--- config.mk ---
export PLATFORM = ihp-sg13g2
export DESIGN_NAME = anillo_ctrl_flat
export DESIGN_NICKNAME = d
export VERILOG_FILES = /design/src/rtl/anillo_pkg.sv /design/src/rtl/anillo_if.sv /design/src/rtl/anillo_res_buf.sv /design/src/rtl/anillo_ctrl.sv /design/src/flat_wrapper.sv
export SDC_FILE = /design/constraint.sdc
export NUM_CORES = 1
export LEC_CHECK = 0
export ABC_AREA = 1
export BUFFER_PORTS_ARGS = -buffer_cell sg13g2_buf_2
export CORE_MARGIN = 24
export CORE_UTILIZATION = 45
export DETAILED_ROUTE_END_ITERATION = 10
export PLACE_DENSITY = 0.8
export SETUP_SLACK_MARGIN = 0.1
export SLEW_MARGIN = 20
export SYNTH_ARGS = -nofsm -noshare
export SYNTH_HDL_FRONTEND = slang
export SYNTH_SLANG_ARGS = --single-unit
--- constraint.sdc ---
create_clock -name clk -period 1.3 [get_ports clk]
set_clock_uncertainty 0.05 [all_clocks]
set_input_delay 0.065 -clock clk [delete_from_list [all_inputs] [get_ports clk]]
set_output_delay 0.065 -clock clk [all_outputs]
set_load 0.02 [all_outputs]
--- src/rtl/anillo_pkg.sv ---
// Shared widths, FSM state encoding and lane helper for the systolic ring sequencer.
package anillo_pkg;
  localparam int W      = 16;
  localparam int N_PE   = 4;
  localparam int ADDR_W = 8;
  localparam int IDX_W  = $clog2(N_PE);

  typedef enum logic [2:0] {IDLE, LOAD, STEP, DRAIN, COLLECT, OUT} state_t;

  typedef logic [N_PE*W-1:0] lanes_t;

  function automatic logic [W-1:0] lane(input lanes_t v, input int unsigned i);
    return v[i*W +: W];
  endfunction
endpackage

--- src/rtl/anillo_if.sv ---
// Host, matrix RAM, ring and result-stream signals of the ring sequencer.
interface anillo_if;
  import anillo_pkg::*;

  logic              start_valid;
  logic              start_ready;
  lanes_t            x_in;
  logic [ADDR_W-1:0] base_addr;
  logic              mem_rd_en;
  logic [ADDR_W-1:0] mem_addr;
  lanes_t            mem_rdata;
  logic              ring_rst;
  lanes_t            ring_x_init;
  lanes_t            ring_a;
  logic [W-1:0]      ring_y;
  logic              res_valid;
  logic              res_ready;
  logic [W-1:0]      res_data;
  logic              res_last;
  logic              busy;
  logic              done;

  modport slave (
    input  start_valid, x_in, base_addr, mem_rdata, ring_y, res_ready,
    output start_ready, mem_rd_en, mem_addr, ring_rst, ring_x_init, ring_a,
           res_valid, res_data, res_last, busy, done
  );

  modport master (
    output start_valid, x_in, base_addr, mem_rdata, ring_y, res_ready,
    input  start_ready, mem_rd_en, mem_addr, ring_rst, ring_x_init, ring_a,
           res_valid, res_data, res_last, busy, done
  );
endinterface

--- src/rtl/anillo_res_buf.sv ---
// Captures N_PE ring outputs in order and replays them on a valid/ready stream.
module anillo_res_buf import anillo_pkg::*; (
  input  logic         clk,
  input  logic         reset,
  input  logic         cap_en_i,
  input  logic [W-1:0] cap_data_i,
  output logic         cap_last_o,
  input  logic         out_en_i,
  input  logic         res_ready_i,
  output logic         res_valid_o,
  output logic [W-1:0] res_data_o,
  output logic         res_last_o,
  output logic         fire_last_o
);
  logic [W-1:0]     cap_q [N_PE];
  logic [IDX_W-1:0] wr_q, wr_d, rd_q, rd_d;
  logic             fire;

  always_comb begin
    cap_last_o  = (wr_q == IDX_W'(N_PE-1));
    res_valid_o = out_en_i;
    res_data_o  = out_en_i ? cap_q[rd_q] : '0;
    res_last_o  = out_en_i && (rd_q == IDX_W'(N_PE-1));
    fire        = out_en_i && res_ready_i;
    fire_last_o = fire && res_last_o;
    wr_d        = wr_q;
    rd_d        = rd_q;
    if (cap_en_i) wr_d = cap_last_o ? '0 : wr_q + IDX_W'(1);
    if (fire)     rd_d = res_last_o ? '0 : rd_q + IDX_W'(1);
  end

  always_ff @(posedge clk) begin
    if (reset) begin
      wr_q <= '0;
      rd_q <= '0;
      for (int i = 0; i < N_PE; i++) cap_q[i] <= '0;
    end else begin
      wr_q <= wr_d;
      rd_q <= rd_d;
      if (cap_en_i) cap_q[wr_q] <= cap_data_i;
    end
  end
endmodule

--- src/rtl/anillo_ctrl.sv ---
// Job sequencer for the 4-PE systolic ring: load x, stream matrix words, collect and return results.
module anillo_ctrl import anillo_pkg::*; #(
  parameter int N_STEPS   = 4,
  parameter int DRAIN_CYC = 1
) (
  input logic clk,
  input logic reset,
  anillo_if.slave bus
);
  localparam int CNT_W = 8;

  state_t            state_q, state_d;
  logic [CNT_W-1:0]  cnt_q, cnt_d;
  lanes_t            x_q, x_d;
  logic [ADDR_W-1:0] addr_q, addr_d;

  logic              start_ready_o, busy_o, ring_rst_o, mem_rd_en_o;
  logic [ADDR_W-1:0] mem_addr_o;
  lanes_t            ring_a_o;
  logic              cap_last, fire_last;

  always_comb begin
    state_d       = state_q;
    cnt_d         = cnt_q;
    x_d           = x_q;
    addr_d        = addr_q;
    start_ready_o = (state_q == IDLE);
    busy_o        = (state_q != IDLE);
    ring_rst_o    = reset || (state_q == LOAD);
    mem_rd_en_o   = 1'b0;
    mem_addr_o    = '0;
    ring_a_o      = '0;
    case (state_q)
      IDLE: if (bus.start_valid) begin
        x_d     = bus.x_in;
        addr_d  = bus.base_addr;
        state_d = LOAD;
      end
      LOAD: begin
        mem_rd_en_o = 1'b1;
        mem_addr_o  = addr_q;
        cnt_d       = '0;
        state_d     = STEP;
      end
      STEP: begin
        ring_a_o = bus.mem_rdata;
        if (cnt_q == CNT_W'(N_STEPS-1)) begin
          cnt_d   = '0;
          state_d = (DRAIN_CYC == 0) ? COLLECT : DRAIN;
        end else begin
          // Prefetch next word; address wraps modulo 2^ADDR_W.
          mem_rd_en_o = 1'b1;
          mem_addr_o  = addr_q + ADDR_W'(cnt_q) + ADDR_W'(1);
          cnt_d       = cnt_q + CNT_W'(1);
        end
      end
      DRAIN: if (cnt_q == CNT_W'(DRAIN_CYC-1)) begin
        cnt_d   = '0;
        state_d = COLLECT;
      end else begin
        cnt_d = cnt_q + CNT_W'(1);
      end
      COLLECT: if (cap_last) state_d = OUT;
      OUT:     if (fire_last) state_d = IDLE;
      default: state_d = IDLE;
    endcase
  end

  always_ff @(posedge clk) begin
    if (reset) begin
      state_q <= IDLE;
      cnt_q   <= '0;
      x_q     <= '0;
      addr_q  <= '0;
    end else begin
      state_q <= state_d;
      cnt_q   <= cnt_d;
      x_q     <= x_d;
      addr_q  <= addr_d;
    end
  end

  anillo_res_buf u_res_buf (
    .clk         (clk),
    .reset       (reset),
    .cap_en_i    (state_q == COLLECT),
    .cap_data_i  (bus.ring_y),
    .cap_last_o  (cap_last),
    .out_en_i    (state_q == OUT),
    .res_ready_i (bus.res_ready),
    .res_valid_o (bus.res_valid),
    .res_data_o  (bus.res_data),
    .res_last_o  (bus.res_last),
    .fire_last_o (fire_last)
  );

  assign bus.start_ready = start_ready_o;
  assign bus.busy        = busy_o;
  assign bus.ring_rst    = ring_rst_o;
  assign bus.mem_rd_en   = mem_rd_en_o;
  assign bus.mem_addr    = mem_addr_o;
  assign bus.ring_a      = ring_a_o;
  assign bus.ring_x_init = x_q;
  assign bus.done        = fire_last;
endmodule
--- src/flat_wrapper.sv ---
// flat-port wrapper written by rule: the top's interface ports become plain ports
module anillo_ctrl_flat import anillo_pkg::*;
#(
  parameter int N_STEPS   = 4,
  parameter int DRAIN_CYC = 1
)
  (clk, reset, bus_start_valid, bus_x_in, bus_base_addr, bus_mem_rdata, bus_ring_y, bus_res_ready, bus_start_ready, bus_mem_rd_en, bus_mem_addr, bus_ring_rst, bus_ring_x_init, bus_ring_a, bus_res_valid, bus_res_data, bus_res_last, bus_busy, bus_done);
  anillo_if bus_i ();
  input logic clk;
  input logic reset;
  input wire logic [$bits(bus_i.start_valid)-1:0] bus_start_valid;
  input wire logic [$bits(bus_i.x_in)-1:0] bus_x_in;
  input wire logic [$bits(bus_i.base_addr)-1:0] bus_base_addr;
  input wire logic [$bits(bus_i.mem_rdata)-1:0] bus_mem_rdata;
  input wire logic [$bits(bus_i.ring_y)-1:0] bus_ring_y;
  input wire logic [$bits(bus_i.res_ready)-1:0] bus_res_ready;
  output wire logic [$bits(bus_i.start_ready)-1:0] bus_start_ready;
  output wire logic [$bits(bus_i.mem_rd_en)-1:0] bus_mem_rd_en;
  output wire logic [$bits(bus_i.mem_addr)-1:0] bus_mem_addr;
  output wire logic [$bits(bus_i.ring_rst)-1:0] bus_ring_rst;
  output wire logic [$bits(bus_i.ring_x_init)-1:0] bus_ring_x_init;
  output wire logic [$bits(bus_i.ring_a)-1:0] bus_ring_a;
  output wire logic [$bits(bus_i.res_valid)-1:0] bus_res_valid;
  output wire logic [$bits(bus_i.res_data)-1:0] bus_res_data;
  output wire logic [$bits(bus_i.res_last)-1:0] bus_res_last;
  output wire logic [$bits(bus_i.busy)-1:0] bus_busy;
  output wire logic [$bits(bus_i.done)-1:0] bus_done;
  assign bus_i.start_valid = bus_start_valid;
  assign bus_i.x_in = bus_x_in;
  assign bus_i.base_addr = bus_base_addr;
  assign bus_i.mem_rdata = bus_mem_rdata;
  assign bus_i.ring_y = bus_ring_y;
  assign bus_i.res_ready = bus_res_ready;
  assign bus_start_ready = bus_i.start_ready;
  assign bus_mem_rd_en = bus_i.mem_rd_en;
  assign bus_mem_addr = bus_i.mem_addr;
  assign bus_ring_rst = bus_i.ring_rst;
  assign bus_ring_x_init = bus_i.ring_x_init;
  assign bus_ring_a = bus_i.ring_a;
  assign bus_res_valid = bus_i.res_valid;
  assign bus_res_data = bus_i.res_data;
  assign bus_res_last = bus_i.res_last;
  assign bus_busy = bus_i.busy;
  assign bus_done = bus_i.done;
  anillo_ctrl #(.N_STEPS(N_STEPS), .DRAIN_CYC(DRAIN_CYC)) u_core (.clk(clk), .reset(reset), .bus(bus_i));
endmodule
; Yosys cells after proc, flatten, opt, wreduce, memory -nomap -nowiden
; Memories as Yosys holds them, arrays and structs flattened. A register that Yosys moved wholly into a read port is not among the register bits.
; Cells that the tools add are included.
[word_totals]
output_inout_bits = 159
mem_bits_rw = 64
inputBits = 156
reg_bits = 87
n_memories = 1
wordCells = 63
[classes]
n_eq_ne = 13
add_sub_neg = 5
mux = 27
reduce_logical = 11
[mem_list]
columns = memory, words, word_bits, read_ports, rd_ports_with_merged_regs, wr, line_no
row1 = u_core.u_res_buf.cap_q, 4, 16, 1, 1, 4, anillo_res_buf.sv:15  ; logic [W-1:0] cap_q [N_PE];
[op_table]
columns = op, n
row1 = 64-bit two-way mux, 1
row2 = 16-bit two-way mux, 2
row3 = 8-bit two-way mux, 3
row4 = 8-bit one-hot mux with 3 select lines, 1
row5 = 3-bit one-hot mux with 6 select lines, 1
row6 = "8-bit by 1-bit adder with 8-bit output, second input constant", 2
row7 = 8-bit one-hot mux with 2 select lines, 1
row8 = 16-bit OR reduction, 1
row9 = 3-bit two-way mux, 5
row10 = 2-bit two-way mux, 5
row11 = 8-bit adder, 1
row12 = "8-bit by 2-bit equality test with 1-bit output, second input constant", 1
row13 = 8-bit zero test, 1
row14 = 1-bit two-way mux, 7
row15 = "3-bit by 2-bit equality test with 1-bit output, second input constant", 2
row16 = "3-bit equality test, second input constant", 2
row17 = "2-bit by 1-bit != test with 1-bit output, second input constant", 3
row18 = 3-bit nonzero test, 2
row19 = 5-bit AND reduction, 1
row20 = "2-bit by 1-bit adder with 2-bit output, second input constant", 2
row21 = "2-bit equality test, second input constant", 2
row22 = "2-bit != test, second input constant", 2
row23 = "3-bit by 1-bit equality test with 1-bit output, second input constant", 1
row24 = 1-bit logical AND, 3
row25 = 4 further kinds, 4

; Longest topological paths before layout
; Gate-level depths: netlist of the first run.
[logic_depth]
word_depth = 6
depth_mapped = 14
depth_no_buf = 14

; Cells and area by module
; A second synthesis of the first run with hierarchy kept.
[unflattened]
cells_unflattened = 1019
area_unflattened_um2 = 14972.4
[by_module_without_submodules]
columns = module, area_each_um2, cells_per_inst, instances, seq_area_each_um2
row1 = anillo_ctrl, 7885.3, 532, 1, 4066.1
row2 = anillo_res_buf, 7087.0, 487, 1, 3429.2

; Worst setup path before layout of the first run
; No wires, ideal clock.
[synth_path]
path_kind = flip-flop to flip-flop
startpoint = reg u_core.state_q[0]
endpoint = reg u_core.state_q[1]
path_buffers = 0
setup_slack_ns = 0.036
path_stages_with_launch = 10
required_time_ns = 1.120
setup_ns = 0.130
arrival_time_ns = 1.084
synth_period_minus_slack_ns = 1.264
cell_sequence = dfrbpq_1 > inv_1 > nor3_2 > and3_1 > nand2_2 > a21oi_1 > nand2_2 > inv_4 > nor2_1 > nor3_1
[synth_via]
elab_chain_len = 5
elab_cells_between_ends = 16
cone_classes = eq/ne: 10 / mux: 1 / reduce/logical: 5
[synth_rtl]
columns = item, line_no
row1 = "start, declared", anillo_ctrl.sv:12  ; state_t state_q, state_d;
row2 = "start signal, assigned", anillo_ctrl.sv:76  ; state_q <= state_d;
row3 = 3-bit equality test *, anillo_ctrl.sv:89  ; .out_en_i (state_q == OUT),
row4 = named net bus_res_valid, flat_wrapper.sv:23  ; output wire logic [$bits(bus_i.res_valid)-1:0] bus_res_valid;
row5 = "1-bit logical AND, on equally long branches", "anillo_res_buf.sv:24, anillo_res_buf.sv:23"
row6 = 1-bit logical AND, anillo_res_buf.sv:25  ; fire_last_o = fire && res_last_o;
row7 = 2-bit != test (no source line), --
row8 = 5-bit AND reduction (no source line), --
; The timed path passes the listed nets; every way through them passes the cells marked *.
; A chain may end at the register's enable or synchronous reset.

; Final worst setup path of the first run
[layout_path]
startpoint = reg u_core.cnt_q[1]
endpoint = out bus_mem_addr[7]
[layout_via]
elab_chain_len = 4
elab_cells_between_ends = 5
cone_classes = add/sub: 2 / eq/ne: 1 / mux: 2
[layout_rtl]
columns = item, line_no
row1 = "start, declared", anillo_ctrl.sv:13  ; logic [CNT_W-1:0] cnt_q, cnt_d;
row2 = "start signal, assigned", anillo_ctrl.sv:77  ; cnt_q <= cnt_d;
row3 = 8-bit adder, anillo_ctrl.sv:53  ; mem_addr_o = addr_q + ADDR_W'(cnt_q) + ADDR_W'(1);
row4 = 8-bit by 1-bit adder with 8-bit output, anillo_ctrl.sv:53
row5 = 8-bit two-way mux *, anillo_ctrl.sv:47  ; if (cnt_q == CNT_W'(N_STEPS-1)) begin
row6 = 8-bit one-hot mux with 2 select lines *, anillo_ctrl.sv:33  ; case (state_q)
row7 = "end, declared", flat_wrapper.sv:19  ; output wire logic [$bits(bus_i.mem_addr)-1:0] bus_mem_addr;
; Mark *: on every way between the ends. The rest lies on a longest branch, timed or not.

==> out/results.txt, run 1 <==
The flow ran to the end, but the final reports show violations. The checks that failed: fanout limit, setup timing. The startpoint identified for the worst hold timing path is bus_start_valid. The logs give -36.40 ns for the aggregate negative setup slack and 9669 for the number of global-route vias before repair.

Compared with the post-synthesis result, the final layout area differs by 90.44%. Summed over all nets, the half-perimeter wirelength after detailed placement is 31570 um. The floorplan die height came out at 224.9 um. For the post-route cell area, the log shows 0.02682 sq mm.

The reg-to-reg critical path endpoint is u_core.state_q[2]. CTS saw 153 sinks. At the pin with the least slew margin, the transition time is 0.2245 ns. The die is 224.9 um wide. In this run the core area contains 46 standard-cell rows. In the routed design, unresolved DRC markers number 0. The initial antenna violation count is 0. The clock reaches the later pin of the worst-skew pair after 0.37 ns. Summing every instance area after synthesis gives 0.01408 sq mm.

Static timing analysis puts the maximum clock frequency at 533.1 MHz. The post-CTS clock slew at the launch and capture registers of the worst setup and hold paths is 0.03 ns, and the max-cap violation count is 0. Across the placement rows, the number of tap cells is 0. Entering global routing, the biggest net connects 17 pins.

The filler cell count in the final layout is 750, and the number of placed I/O pins is 315. Gate family responsible for the most delay along the worst path: simple AND/OR/NAND/NOR gates. The slowest stage of the critical path is the sg13g2_dfrbpq_2 cell. Number of H-tree levels: 5.

In this run the critical register-to-register path is launched from u_core.cnt_q[0]. For the worst setup path, the data arrival time is 1.76 ns. The initial standard-cell utilization of the core was 0.4585; the total leakage power was 618.5 nW. Total power for the finished layout comes to 22.46 mW.

For the routability congestion estimate, the log shows 0.5908. The category of the worst setup path capture point is an output port. The run gives -0.5758 ns as the worst-case setup margin in the final layout.

Setup repair after global routing could not meet its margin everywhere. Of all nets on the critical path, the largest fanout is 3. The synthesized area divided by synthesized cell count was 15.22 sq um. The tools report the category of the worst setup path launch point as a flop. The class of the tightest hold or removal check is input port to flop. The final-report hold violation count was 0; the average vias per placed instance was 6.412. The run gives 0 as the number of pins exceeding their max-slew limit in the final report. The run gives 0.03071 sq mm as the core box area.

Data on the critical path is required at its endpoint by 1.19 ns. TritonCTS built the clock tree. Sequential area share after synthesis: 0.5323. The mean routed wirelength per cell was 38.10 um.

The detailed-route via count was 11180. The worst hold path was traced through 7 stages. The ratio of cells with drive above 1 in the final layout came out at 0.4311. The hold-critical path endpoint is u_core.state_q[0]. Setup slack on the worst flop-to-flop path: -0.33 ns. The cell that appears most often on the critical path is sg13g2_nand2_2.

Library cell used as clock root buffer: sg13g2_buf_8. The number of nets in the final layout came out at 1892. In this run, CTS created clock tree buffers numbering 49.

The number of buffers and inverters on the critical path works out to 2. Subtracting the final worst setup slack from the clock period gives 1.876 ns. The portion of the clock cycle consumed by the worst path in the final layout came out at 1.443. Setup violations remaining at the end of the flow were counted as 235.

The floorplan step defined a die boundary enclosing 0.05058 sq mm. Number of buffers between clock root and the deepest sink: 3. The main flop type after synthesis is sg13g2_dfrbpq_1.

The maximum cell stage delay along the critical path works out to 0.20 ns. The critical path starts at u_core.cnt_q[1]. The critical path goes through inv_1 > nand2_2 > a21oi_2 > nand2_2 > nand3_1 > nand2_2 > nand2_2 > nand2_2 > nand2_2 > nand3_1 > nand2_1 > nand2_1 > nand3_1 > nand2_2 > buf_8. In this run, distinct cell masters in the synthesized netlist total 31. IR analysis of the VDD net gives a maximum drop of 22.06 mV. The setup slack at placement came out at -0.01812 ns. Before antenna repair, the detailed router went through 5 iterations. The worst register-to-register path has a depth of 15. For this block, the routed nets add up to 66410 um of wire. The first global-routing pass estimated 77270 um of wire. The detailed router finished its first iteration with 1251 violations. The placed instances occupy a cell area of 0.01843 sq mm. The number of flip-flops and latches in the synthesized netlist is 153, and the number of warnings reported in the yosys synthesis log is 1. Areal power density over the cells: 837.7 mW/mm^2. On the final layout, the worst hold slack is 0.06323 ns.

The logs give 0.9105 for the normalized max-slew margin and 0.1358 for the all-layer global routing usage. Post-synthesis instance total: 925. Input and output buffers added on the ports amount to 314. The number of max-fanout violations in the final report was 1. The critical setup path kind was flop to output port. The residual antenna-violating net count after detailed routing is 0. Aggregate global routing overflow: 0.
-- state kept, by name, summed over array words and instances, names as in the netlist, named ones only --
| signal | count |
|---|---|
| u_core.bus.ring_x_init | 64 |
| u_core.u_res_buf.wr_q | 2 |
| u_core.addr_q | 8 |
| u_core.u_res_buf.cap_q | 64 |
| u_core.u_res_buf.rd_q | 2 |
| u_core.state_q | 3 |
| u_core.cnt_q | 8 |
-- stage by stage --
step / std cells / utilization
4_1_cts: 1677 / 0.8113
2_1_floorplan: 1077 / -
5_1_grt: 1742 / 0.8729
3_5_place_dp: 1448 / 0.6001
3_3_place_gp: 1448 / 0.6001
6_report: 1743 / 0.8731
-- report_power, final --
group	switching [mW]	internal, mW
registers	0.415	7.52
logic	4.15	4.79
clock network	1.91	3.68
total	6.48	16.0
-- layout by cell type, fill, tap and decap left out, types with 3 or more instances in the layout --
cell type,netlist,routed
sg13g2_nor2_2,9,14
sg13g2_nand2b_1,32,32
sg13g2_buf_16,0,63
sg13g2_a21oi_2,1,46
sg13g2_nor2_1,14,9
sg13g2_inv_4,2,10
sg13g2_a221oi_1,3,3
sg13g2_a21oi_1,103,58
sg13g2_tiehi,1,153
sg13g2_nor4_2,1,3
sg13g2_nor3_2,4,9
sg13g2_inv_1,132,125
sg13g2_dlygate4sd3_1,0,90
sg13g2_nor2b_2,0,59
sg13g2_nor3_1,9,4
sg13g2_o21ai_1,166,166
sg13g2_buf_4,5,6
sg13g2_buf_2,16,300
sg13g2_nand2_2,12,72
sg13g2_xor2_1,3,3
sg13g2_a21o_1,21,21
sg13g2_buf_1,33,117
sg13g2_buf_8,4,140
sg13g2_nor2b_1,64,5
sg13g2_nand3_1,40,40
sg13g2_inv_2,9,13
sg13g2_dfrbpq_1,153,140
sg13g2_dfrbpq_2,0,13
sg13g2_nand2_1,78,18
-- cells by family (layout without fill, tap and decap cells) --
kind of cell,after synthesis,in the layout,synth area share
DFF,153,153,0.5323
AOI/OAI and AO/OA,296,296,0.1979
xor gates and xnor gates,4,4,0.004123
other,1,154,0.0005154
and+or+nand+nor,270,270,0.1688
buffers and inverters,201,866,0.09638
-- worst max-delay path by stage --
stage | to | slack, ns | depth (start not counted)
3_5_place_dp | u_core.cnt_q[7] | -0.02 | 13
3_3_place_gp | bus_mem_addr[7] | 0.05 | 15
4_1_cts | bus_mem_addr[7] | -0.29 | 15
2_1_floorplan | u_core.state_q[1] | 0.05 | 10
6_report | bus_mem_addr[7] | -0.58 | 15
5_1_grt | bus_mem_addr[7] | -0.64 | 15
-- tightest hold or removal path, stage by stage --
cell	delay, ns
sg13g2_buf_2	0.07
sg13g2_inv_1	0.05
sg13g2_a22oi_1	0.10
sg13g2_nand2_2	0.05
sg13g2_inv_2	0.03
sg13g2_nand2_1	0.04
sg13g2_a21oi_2	0.03
-- cell usage after synthesis (3+ instances only) --
| library cell | instances | area share |
|---|---|---|
| sg13g2_o21ai_1 | 166 | 0.11 |
| sg13g2_dfrbpq_1 | 153 | 0.53 |
| sg13g2_inv_1 | 132 | 0.051 |
| sg13g2_a21oi_1 | 103 | 0.066 |
| sg13g2_nand2_1 | 78 | 0.040 |
| sg13g2_nor2b_1 | 64 | 0.041 |
| sg13g2_nand3_1 | 40 | 0.026 |
| sg13g2_buf_1 | 33 | 0.017 |
| sg13g2_nand2b_1 | 32 | 0.021 |
| sg13g2_a21o_1 | 21 | 0.019 |
| sg13g2_buf_2 | 16 | 0.010 |
| sg13g2_nor2_1 | 14 | 0.0072 |
| sg13g2_nand2_2 | 12 | 0.0093 |
| sg13g2_inv_2 | 9 | 0.0046 |
| sg13g2_nor2_2 | 9 | 0.0070 |
| sg13g2_nor3_1 | 9 | 0.0058 |
| sg13g2_buf_4 | 5 | 0.0052 |
| sg13g2_buf_8 | 4 | 0.0067 |
| sg13g2_nor3_2 | 4 | 0.0046 |
| sg13g2_a221oi_1 | 3 | 0.0031 |
| sg13g2_xor2_1 | 3 | 0.0031 |
-- repair_timing --
| action | CTS | global route |
|---|---|---|
| endpoints found under the hold margin | 140 | 0 |
| pin swaps | 47 | 52 |
| gates resized for setup | 369 | 187 |
| hold buffers | 90 | 0 |
| setup buffers | 82 | 65 |
| endpoints found under the setup margin | 179 | 244 |
| gates cloned | 0 | 0 |
-- metal layers --
layer	routed length (um)	vias up	global-route usage
Metal5	147	-	0
Metal4	9466	37	0.01479
Metal3	22920	1139	0.1746
Metal2	33870	5382	0.3786
Metal1	-	4618	-
-- final cells by class --
type / count / area (sq um) / share of cell area
inverter: 143 / 881.8 / 0.03288
sequential: 153 / 7519 / 0.2804
clock buffer: 50 / 1511 / 0.05636
tie: 153 / 1110 / 0.04141
antenna: 1 / 5.443 / 0.0002030
multi-input combinational: 570 / 5975 / 0.2228
clock inverter: 7 / 38.10 / 0.001421
timing repair buffer: 666 / 9776 / 0.3645
(Power assumes the default switching activity.)
==> run 2: changes to the inputs <==
- CORE_UTILIZATION: 45 -> 52
- PLACE_DENSITY: 0.8 -> 0.89
- RECOVER_POWER: not set -> 25
- SYNTH_HIERARCHICAL: not set -> 1
==> out/results.txt, run 2 <==
The tools report the endpoint pin with the least setup slack after global-route repair as bus_mem_addr[3]. The run gives 0.01497 sq mm (was 0.01408 sq mm) as the area of the mapped netlist. Most used standard cells in the synthesized netlist: 174 x sg13g2_nand2_1, 153 x sg13g2_dfrbpq_1, 130 x sg13g2_inv_1, 105 x sg13g2_a21oi_1, 88 x sg13g2_o21ai_1 (was 166 x sg13g2_o21ai_1, 153 x sg13g2_dfrbpq_1, 132 x sg13g2_inv_1, 103 x sg13g2_a21oi_1, 78 x sg13g2_nand2_1). The most repeated cell in the gate-level netlist after synthesis is sg13g2_nand2_1 (was sg13g2_o21ai_1). The number of warnings reported in the yosys synthesis log was 5 (was 1); the sequential area share after synthesis was 0.5006 (was 0.5323). The post-synthesis instance total is 1019 (was 925), and the area share of the largest cell type after synthesis is 0.5006 (was 0.5323).

The unique cell type count in the Yosys netlist was 32 (was 31). The logs give 315 (unchanged) for the number of placed I/O pins and 32850 um (was 31570 um) for the placed wire-length estimate after detailed placement. The horizontal extent of the die was 217.7 um (was 224.9 um); the initial antenna violation count was 0.

The number of buffers between clock root and the deepest sink came out at 3 (unchanged). The worst endpoint pin kind was a top-level output. The number of flip-flops and latches in the synthesized netlist was 153 (unchanged); the CTS buffer count was 49 (unchanged).

For the number of sinks driven by the clock tree, the log shows 153 (unchanged). Entering global routing, the biggest net connects 17 pins. Cell types with the largest area share after synthesis: sg13g2_dfrbpq_1 50%, sg13g2_nand2_1 8.4%, sg13g2_a21oi_1 6.4% (was sg13g2_dfrbpq_1 53%, sg13g2_o21ai_1 11%, sg13g2_a21oi_1 6.6%). Instance count after placement with tap cells included: 1547 (was 1448). The count of input and output buffers came out at 314 (unchanged).

The synthesized area divided by synthesized cell count is 14.69 sq um (was 15.22 sq um), and the initial standard-cell utilization of the core is 0.5313 (was 0.4585). The number of placement rows is 44 (was 46), and the routability congestion estimate is 0.6508 (was 0.5908). For the number of H-tree levels, the log shows 5 (unchanged). The last stage reached was 5_1_grt. The main flop type after synthesis was sg13g2_dfrbpq_1 (unchanged).

The first error in the log reads "[ERROR DPL-0033] detailed placement checks failed during check placement". The run stopped with a tool error. Library cell used as clock root buffer: sg13g2_buf_8 (unchanged).

Cell taking the most area after synthesis: sg13g2_dfrbpq_1 (unchanged). The floorplan die height was 217.7 um (was 224.9 um).
-- run 2: cell families after synthesis --
logic type / count (synthesis) / synth area share
AND/OR/NAND/NOR: 457 / 0.2598
buffers and inverters: 202 / 0.1108
AO/OA/AOI/OAI: 199 / 0.1220
flip-flops: 153 / 0.5006
XOR/XNOR: 6 / 0.005817
other: 2 / 0.0009695
-- run 2: metrics by stage --
stage | utilization | cell area (sq um) | hold slack (ns) | setup slack [ns]
CTS | 0.8611 | 24270 | 0.02318 | -0.3458
global placement | 0.6813 | 19200 | 0.2110 | 0.06137
floorplan | - | 16100 | 0.1113 | -0.04206
detailed placement | 0.6818 | 19210 | 0.2128 | -0.01762
-- run 2: repair_timing --
action,4_1_cts
setup endpoints to repair,118
gates resized for setup,199
hold buffers,92
endpoints found under the hold margin,141
setup buffers,79
pin swaps,43
==> run 3: changes to the inputs <==
- CORE_UTILIZATION: 52 -> 40
- PLACE_DENSITY: 0.89 -> not set
- PLACE_DENSITY_LB_ADDON: not set -> 0.15
- SETUP_SLACK_MARGIN: 0.1 -> not set
==> out/results.txt, run 3 <==
The number of buffers between clock root and the deepest sink came out at 3 (unchanged). The tools report the number of detailed-routing iterations run before antenna repair as 4. The tools report the final-report hold violation count as 0.

The tools report the unique cell type count in the Yosys netlist as 32 (unchanged). The switching share of power works out to 0.2689. After detailed routing, the average wire length per cell comes to 26.50 um. STA classifies the critical path startpoint as a flop. For the CTS buffer count, the log shows 49 (unchanged). The run gives 1 as the number of max-fanout violations in the final report. The clock network fraction of design power came out at 0.262. The run gives 0 as the antenna diode instance count.

The later pin in the worst-skew pair is clocked with a latency of 0.37 ns. Summed over all failing endpoints, the final setup total negative slack is -11.95 ns. Static timing analysis puts the maximum clock frequency at 642.4 MHz.

The setup slack on the worst flop-to-flop path came out at -0.09 ns. The max-cap violation count was 0. Category of the worst setup path capture point: an output port. For this design the static power due to leakage is 942.9 nW. All-layer global routing usage: 0.09730.

Most used standard cells in the synthesized netlist: 174 x sg13g2_nand2_1, 153 x sg13g2_dfrbpq_1, 130 x sg13g2_inv_1, 105 x sg13g2_a21oi_1, 88 x sg13g2_o21ai_1 (unchanged). For the critical path required time, the log shows 1.19 ns. The class of the tightest hold or removal check is input port to flop.

The detailed-routed wire length on Metal3 was 20210 um; the ratio of cells with drive above 1 in the final layout was 0.3439. The floorplan step defined a core boundary enclosing 0.03656 sq mm. The number of cells on the worst reg-to-reg path is 12.

The endpoint identified for the worst register-to-register timing path is u_core/state_q[0]. Setup repair after global routing could not meet its margin everywhere. The routability congestion estimate came out at 0.6432 (was 0.6508). Setup violations remaining at the end of the flow were counted as 85.

The cell taking the most area after synthesis was sg13g2_dfrbpq_1 (unchanged). The logs give 12.89 mV for the worst ir drop on vdd and 25360 um for the routed length on Metal2. The slew at the pin closest to its max-slew limit is 0.2029 ns. Internal power comes to 14.82 mW.

Portion of the clock cycle consumed by the worst path in the final layout: 1.197. The logs give 0.006258 sq mm for the area of the multi-input gates and 50 (was 44) for the number of placement rows. Across the whole layout, storage elements account for 0.007519 sq mm. Setup slack at placement: 0.02623 ns (was -0.01762 ns).

The most common cell after layout, fill and taps aside is sg13g2_buf_2. The startpoint of the worst-slack reg-to-reg timing path is u_core/state_q[1]. The run gives 0.7014 as the core utilization of the finished layout. For the placed wire-length estimate after detailed placement, the log shows 32330 um (was 32850 um). The number of H-tree levels came out at 5 (unchanged). The main flop type after synthesis was sg13g2_dfrbpq_1 (unchanged). The post-CTS clock slew at the launch and capture registers of the worst setup and hold paths works out to 0.03 ns.

For the aggregate global routing overflow, the log shows 0. The detailed-route via count was 8994. Hold is met by 0.03553 ns.

The synthesis-to-finish area growth works out to 71.27%. The tools report the timing startpoint of the critical path as u_core/cnt_q[1]. For the arrival time reported for the critical path endpoint, the log shows 1.44 ns.

Largest net degree at the start of global routing: 17. The tools report the initial antenna violation count as 0. After detailed routing, the total wire length is 46920 um. The sequential area share after synthesis is 0.5006 (unchanged).

The initial standard-cell utilization of the core is 0.4095 (was 0.5313), and the number of sinks driven by the clock tree is 153 (unchanged). The flow ran to the end, but the final reports show violations. The synthesized area divided by synthesized cell count works out to 14.69 sq um (unchanged). The maximum fanout encountered on the critical timing path works out to 3.

Most repeated cell in the gate-level netlist after synthesis: sg13g2_nand2_1 (unchanged). The capturing element of the worst setup path is bus_mem_addr[7]. The run gives 1922 as the number of nets in the final layout. The starting DRC count in detailed routing came out at 601. In the layout the commonest cells are 228 x sg13g2_buf_2, 155 x sg13g2_nand2_1, 154 x sg13g2_buf_1, 153 x sg13g2_tiehi, 140 x sg13g2_dfrbpq_1. The tools report the number of pins exceeding their max-slew limit in the final report as 0. In the routed design, unresolved DRC markers number 0. The worst hold path startpoint was reset. Portion of total power attributed to combinational logic: 0.355. The critical setup path kind is flop to output port. The run gives 5 (unchanged) as the number of warnings reported in the yosys synthesis log. Cell types with the largest area share after synthesis: sg13g2_dfrbpq_1 50%, sg13g2_nand2_1 8.4%, sg13g2_a21oi_1 6.4% (unchanged). For the filler cell count in the final layout, the log shows 1724. TritonCTS built the clock tree.

Area of the mapped netlist: 0.01497 sq mm (unchanged). Once detail routing completed, the nets flagged for antenna violations numbered 0. For the number of tap cells added at floorplan, the log shows 0. The library cell used as clock root buffer was sg13g2_buf_8 (unchanged).

The number of placed I/O pins was 315 (unchanged); the horizontal extent of the die was 241.5 um (was 217.7 um). Wire segments on Metal4 add up to 1355 um in the final route. Using the TritonRoute via totals, the vias-per-cell ratio works out to 5.078.

The run gives 8922 as the number of global-route vias before repair. The floorplan die height is 241.5 um (was 217.7 um). The first global-routing pass estimated 64740 um of wire. The floorplan die area is 0.05831 sq mm, and the relative contribution of sequential cells to total power is 0.383. The post-synthesis instance total is 1019 (unchanged).

The number of flip-flops and latches in the synthesized netlist was 153 (unchanged); the area share of the largest cell type after synthesis was 0.5006 (unchanged). Normalized max-slew margin: 0.9191. Count of input and output buffers: 314 (unchanged). The areal power density over the cells is 790.7 mW/mm^2. For the total power, the log shows 20.28 mW. The final reports fail on fanout limit, setup timing. Summed over all nets, the switching power comes to 5.452 mW. The worst-case setup margin in the final layout was -0.2567 ns; the shortest period the worst path allows was 1.557 ns.
==> run 3: cell counts after synthesis <==
No cell type changed its count.
==> run 3: per-layer routing <==
layer	part of all wire	up-vias	track usage
Metal5	0	-	0
Metal2	0.54	4084	0.2427
Metal1	-	4702	-
Metal4	0.029	0	0.002837
Metal3	0.43	208	0.1533
==> run 3: through the flow <==
stage,std cells,area (sq um)
global route,1771,25640
detailed placement,1548,19240
finish,1771,25640
floorplan,1170,16090
global placement,1548,19240
CTS,1752,24090
==> run 3: power groups by stage <==
stage	Combinational [mW]	Clock, mW	Sequential (mW)
final	7.20	5.31	7.77
after global routing	7.65	5.61	7.82
after CTS	5.46	5.38	7.77
after detailed placement	4.31	0	7.81
after global placement	4.27	0	7.79
after floorplan	2.13	0	8.09
==> run 3: worst min path at each step <==
stage / to / slack, ns / depth (start not counted)
after floorplan: u_core/u_res_buf/cap_q[0][0] / 0.11 / 2
after global placement: u_core/u_res_buf/cap_q[0][4] / 0.22 / 3
after detailed placement: u_core/u_res_buf/cap_q[0][1] / 0.22 / 3
after CTS: u_core/state_q[2] / 0.01 / 3
after global routing: u_core/state_q[1] / 0.06 / 3
final: u_core/state_q[2] / 0.04 / 3
==> run 3: critical path: stages, from the launching register on <==
cell and delay, ns:
sg13g2_dfrbpq_2 0.20, sg13g2_inv_2 0.05, sg13g2_nand2_2 0.06, sg13g2_a21oi_2 0.07, sg13g2_nand2_2 0.05, sg13g2_nand3_1 0.06, sg13g2_nand2_2 0.06, sg13g2_nand2_2 0.04
sg13g2_nand2_2 0.05, sg13g2_nand2_2 0.04, sg13g2_nand3_1 0.09, sg13g2_nand2_1 0.06, sg13g2_nand2_2 0.04, sg13g2_nand3_1 0.05, sg13g2_nand2_2 0.06, sg13g2_buf_8 0.08
==> run 3: cell type report <==
class / instances / share of cell area
Timing Repair Buffer: 607 / 0.3255
Tie cell: 153 / 0.04330
Clock buffer: 49 / 0.05866
Clock inverter: 7 / 0.001486
Multi-Input combinational cell: 662 / 0.2440
Inverter: 140 / 0.03382
Sequential cell: 153 / 0.2932
==> run 3: what timing repair did <==
item                                    4_1_cts  5_1_grt
endpoints found under the setup margin       91      216
setup buffers                                68       32
resized for setup                           177      176
hold buffers                                 91        0
pin swaps                                    41       35
hold endpoints to repair                    142        0
==> run 3: cells by family after synthesis <==
kind of cell,synth area share
buffers and inverters,0.1108
xor gates and xnor gates,0.005817
DFF,0.5006
other,0.0009695
AOI/OAI and AO/OA,0.1220
and+or+nand+nor,0.2598
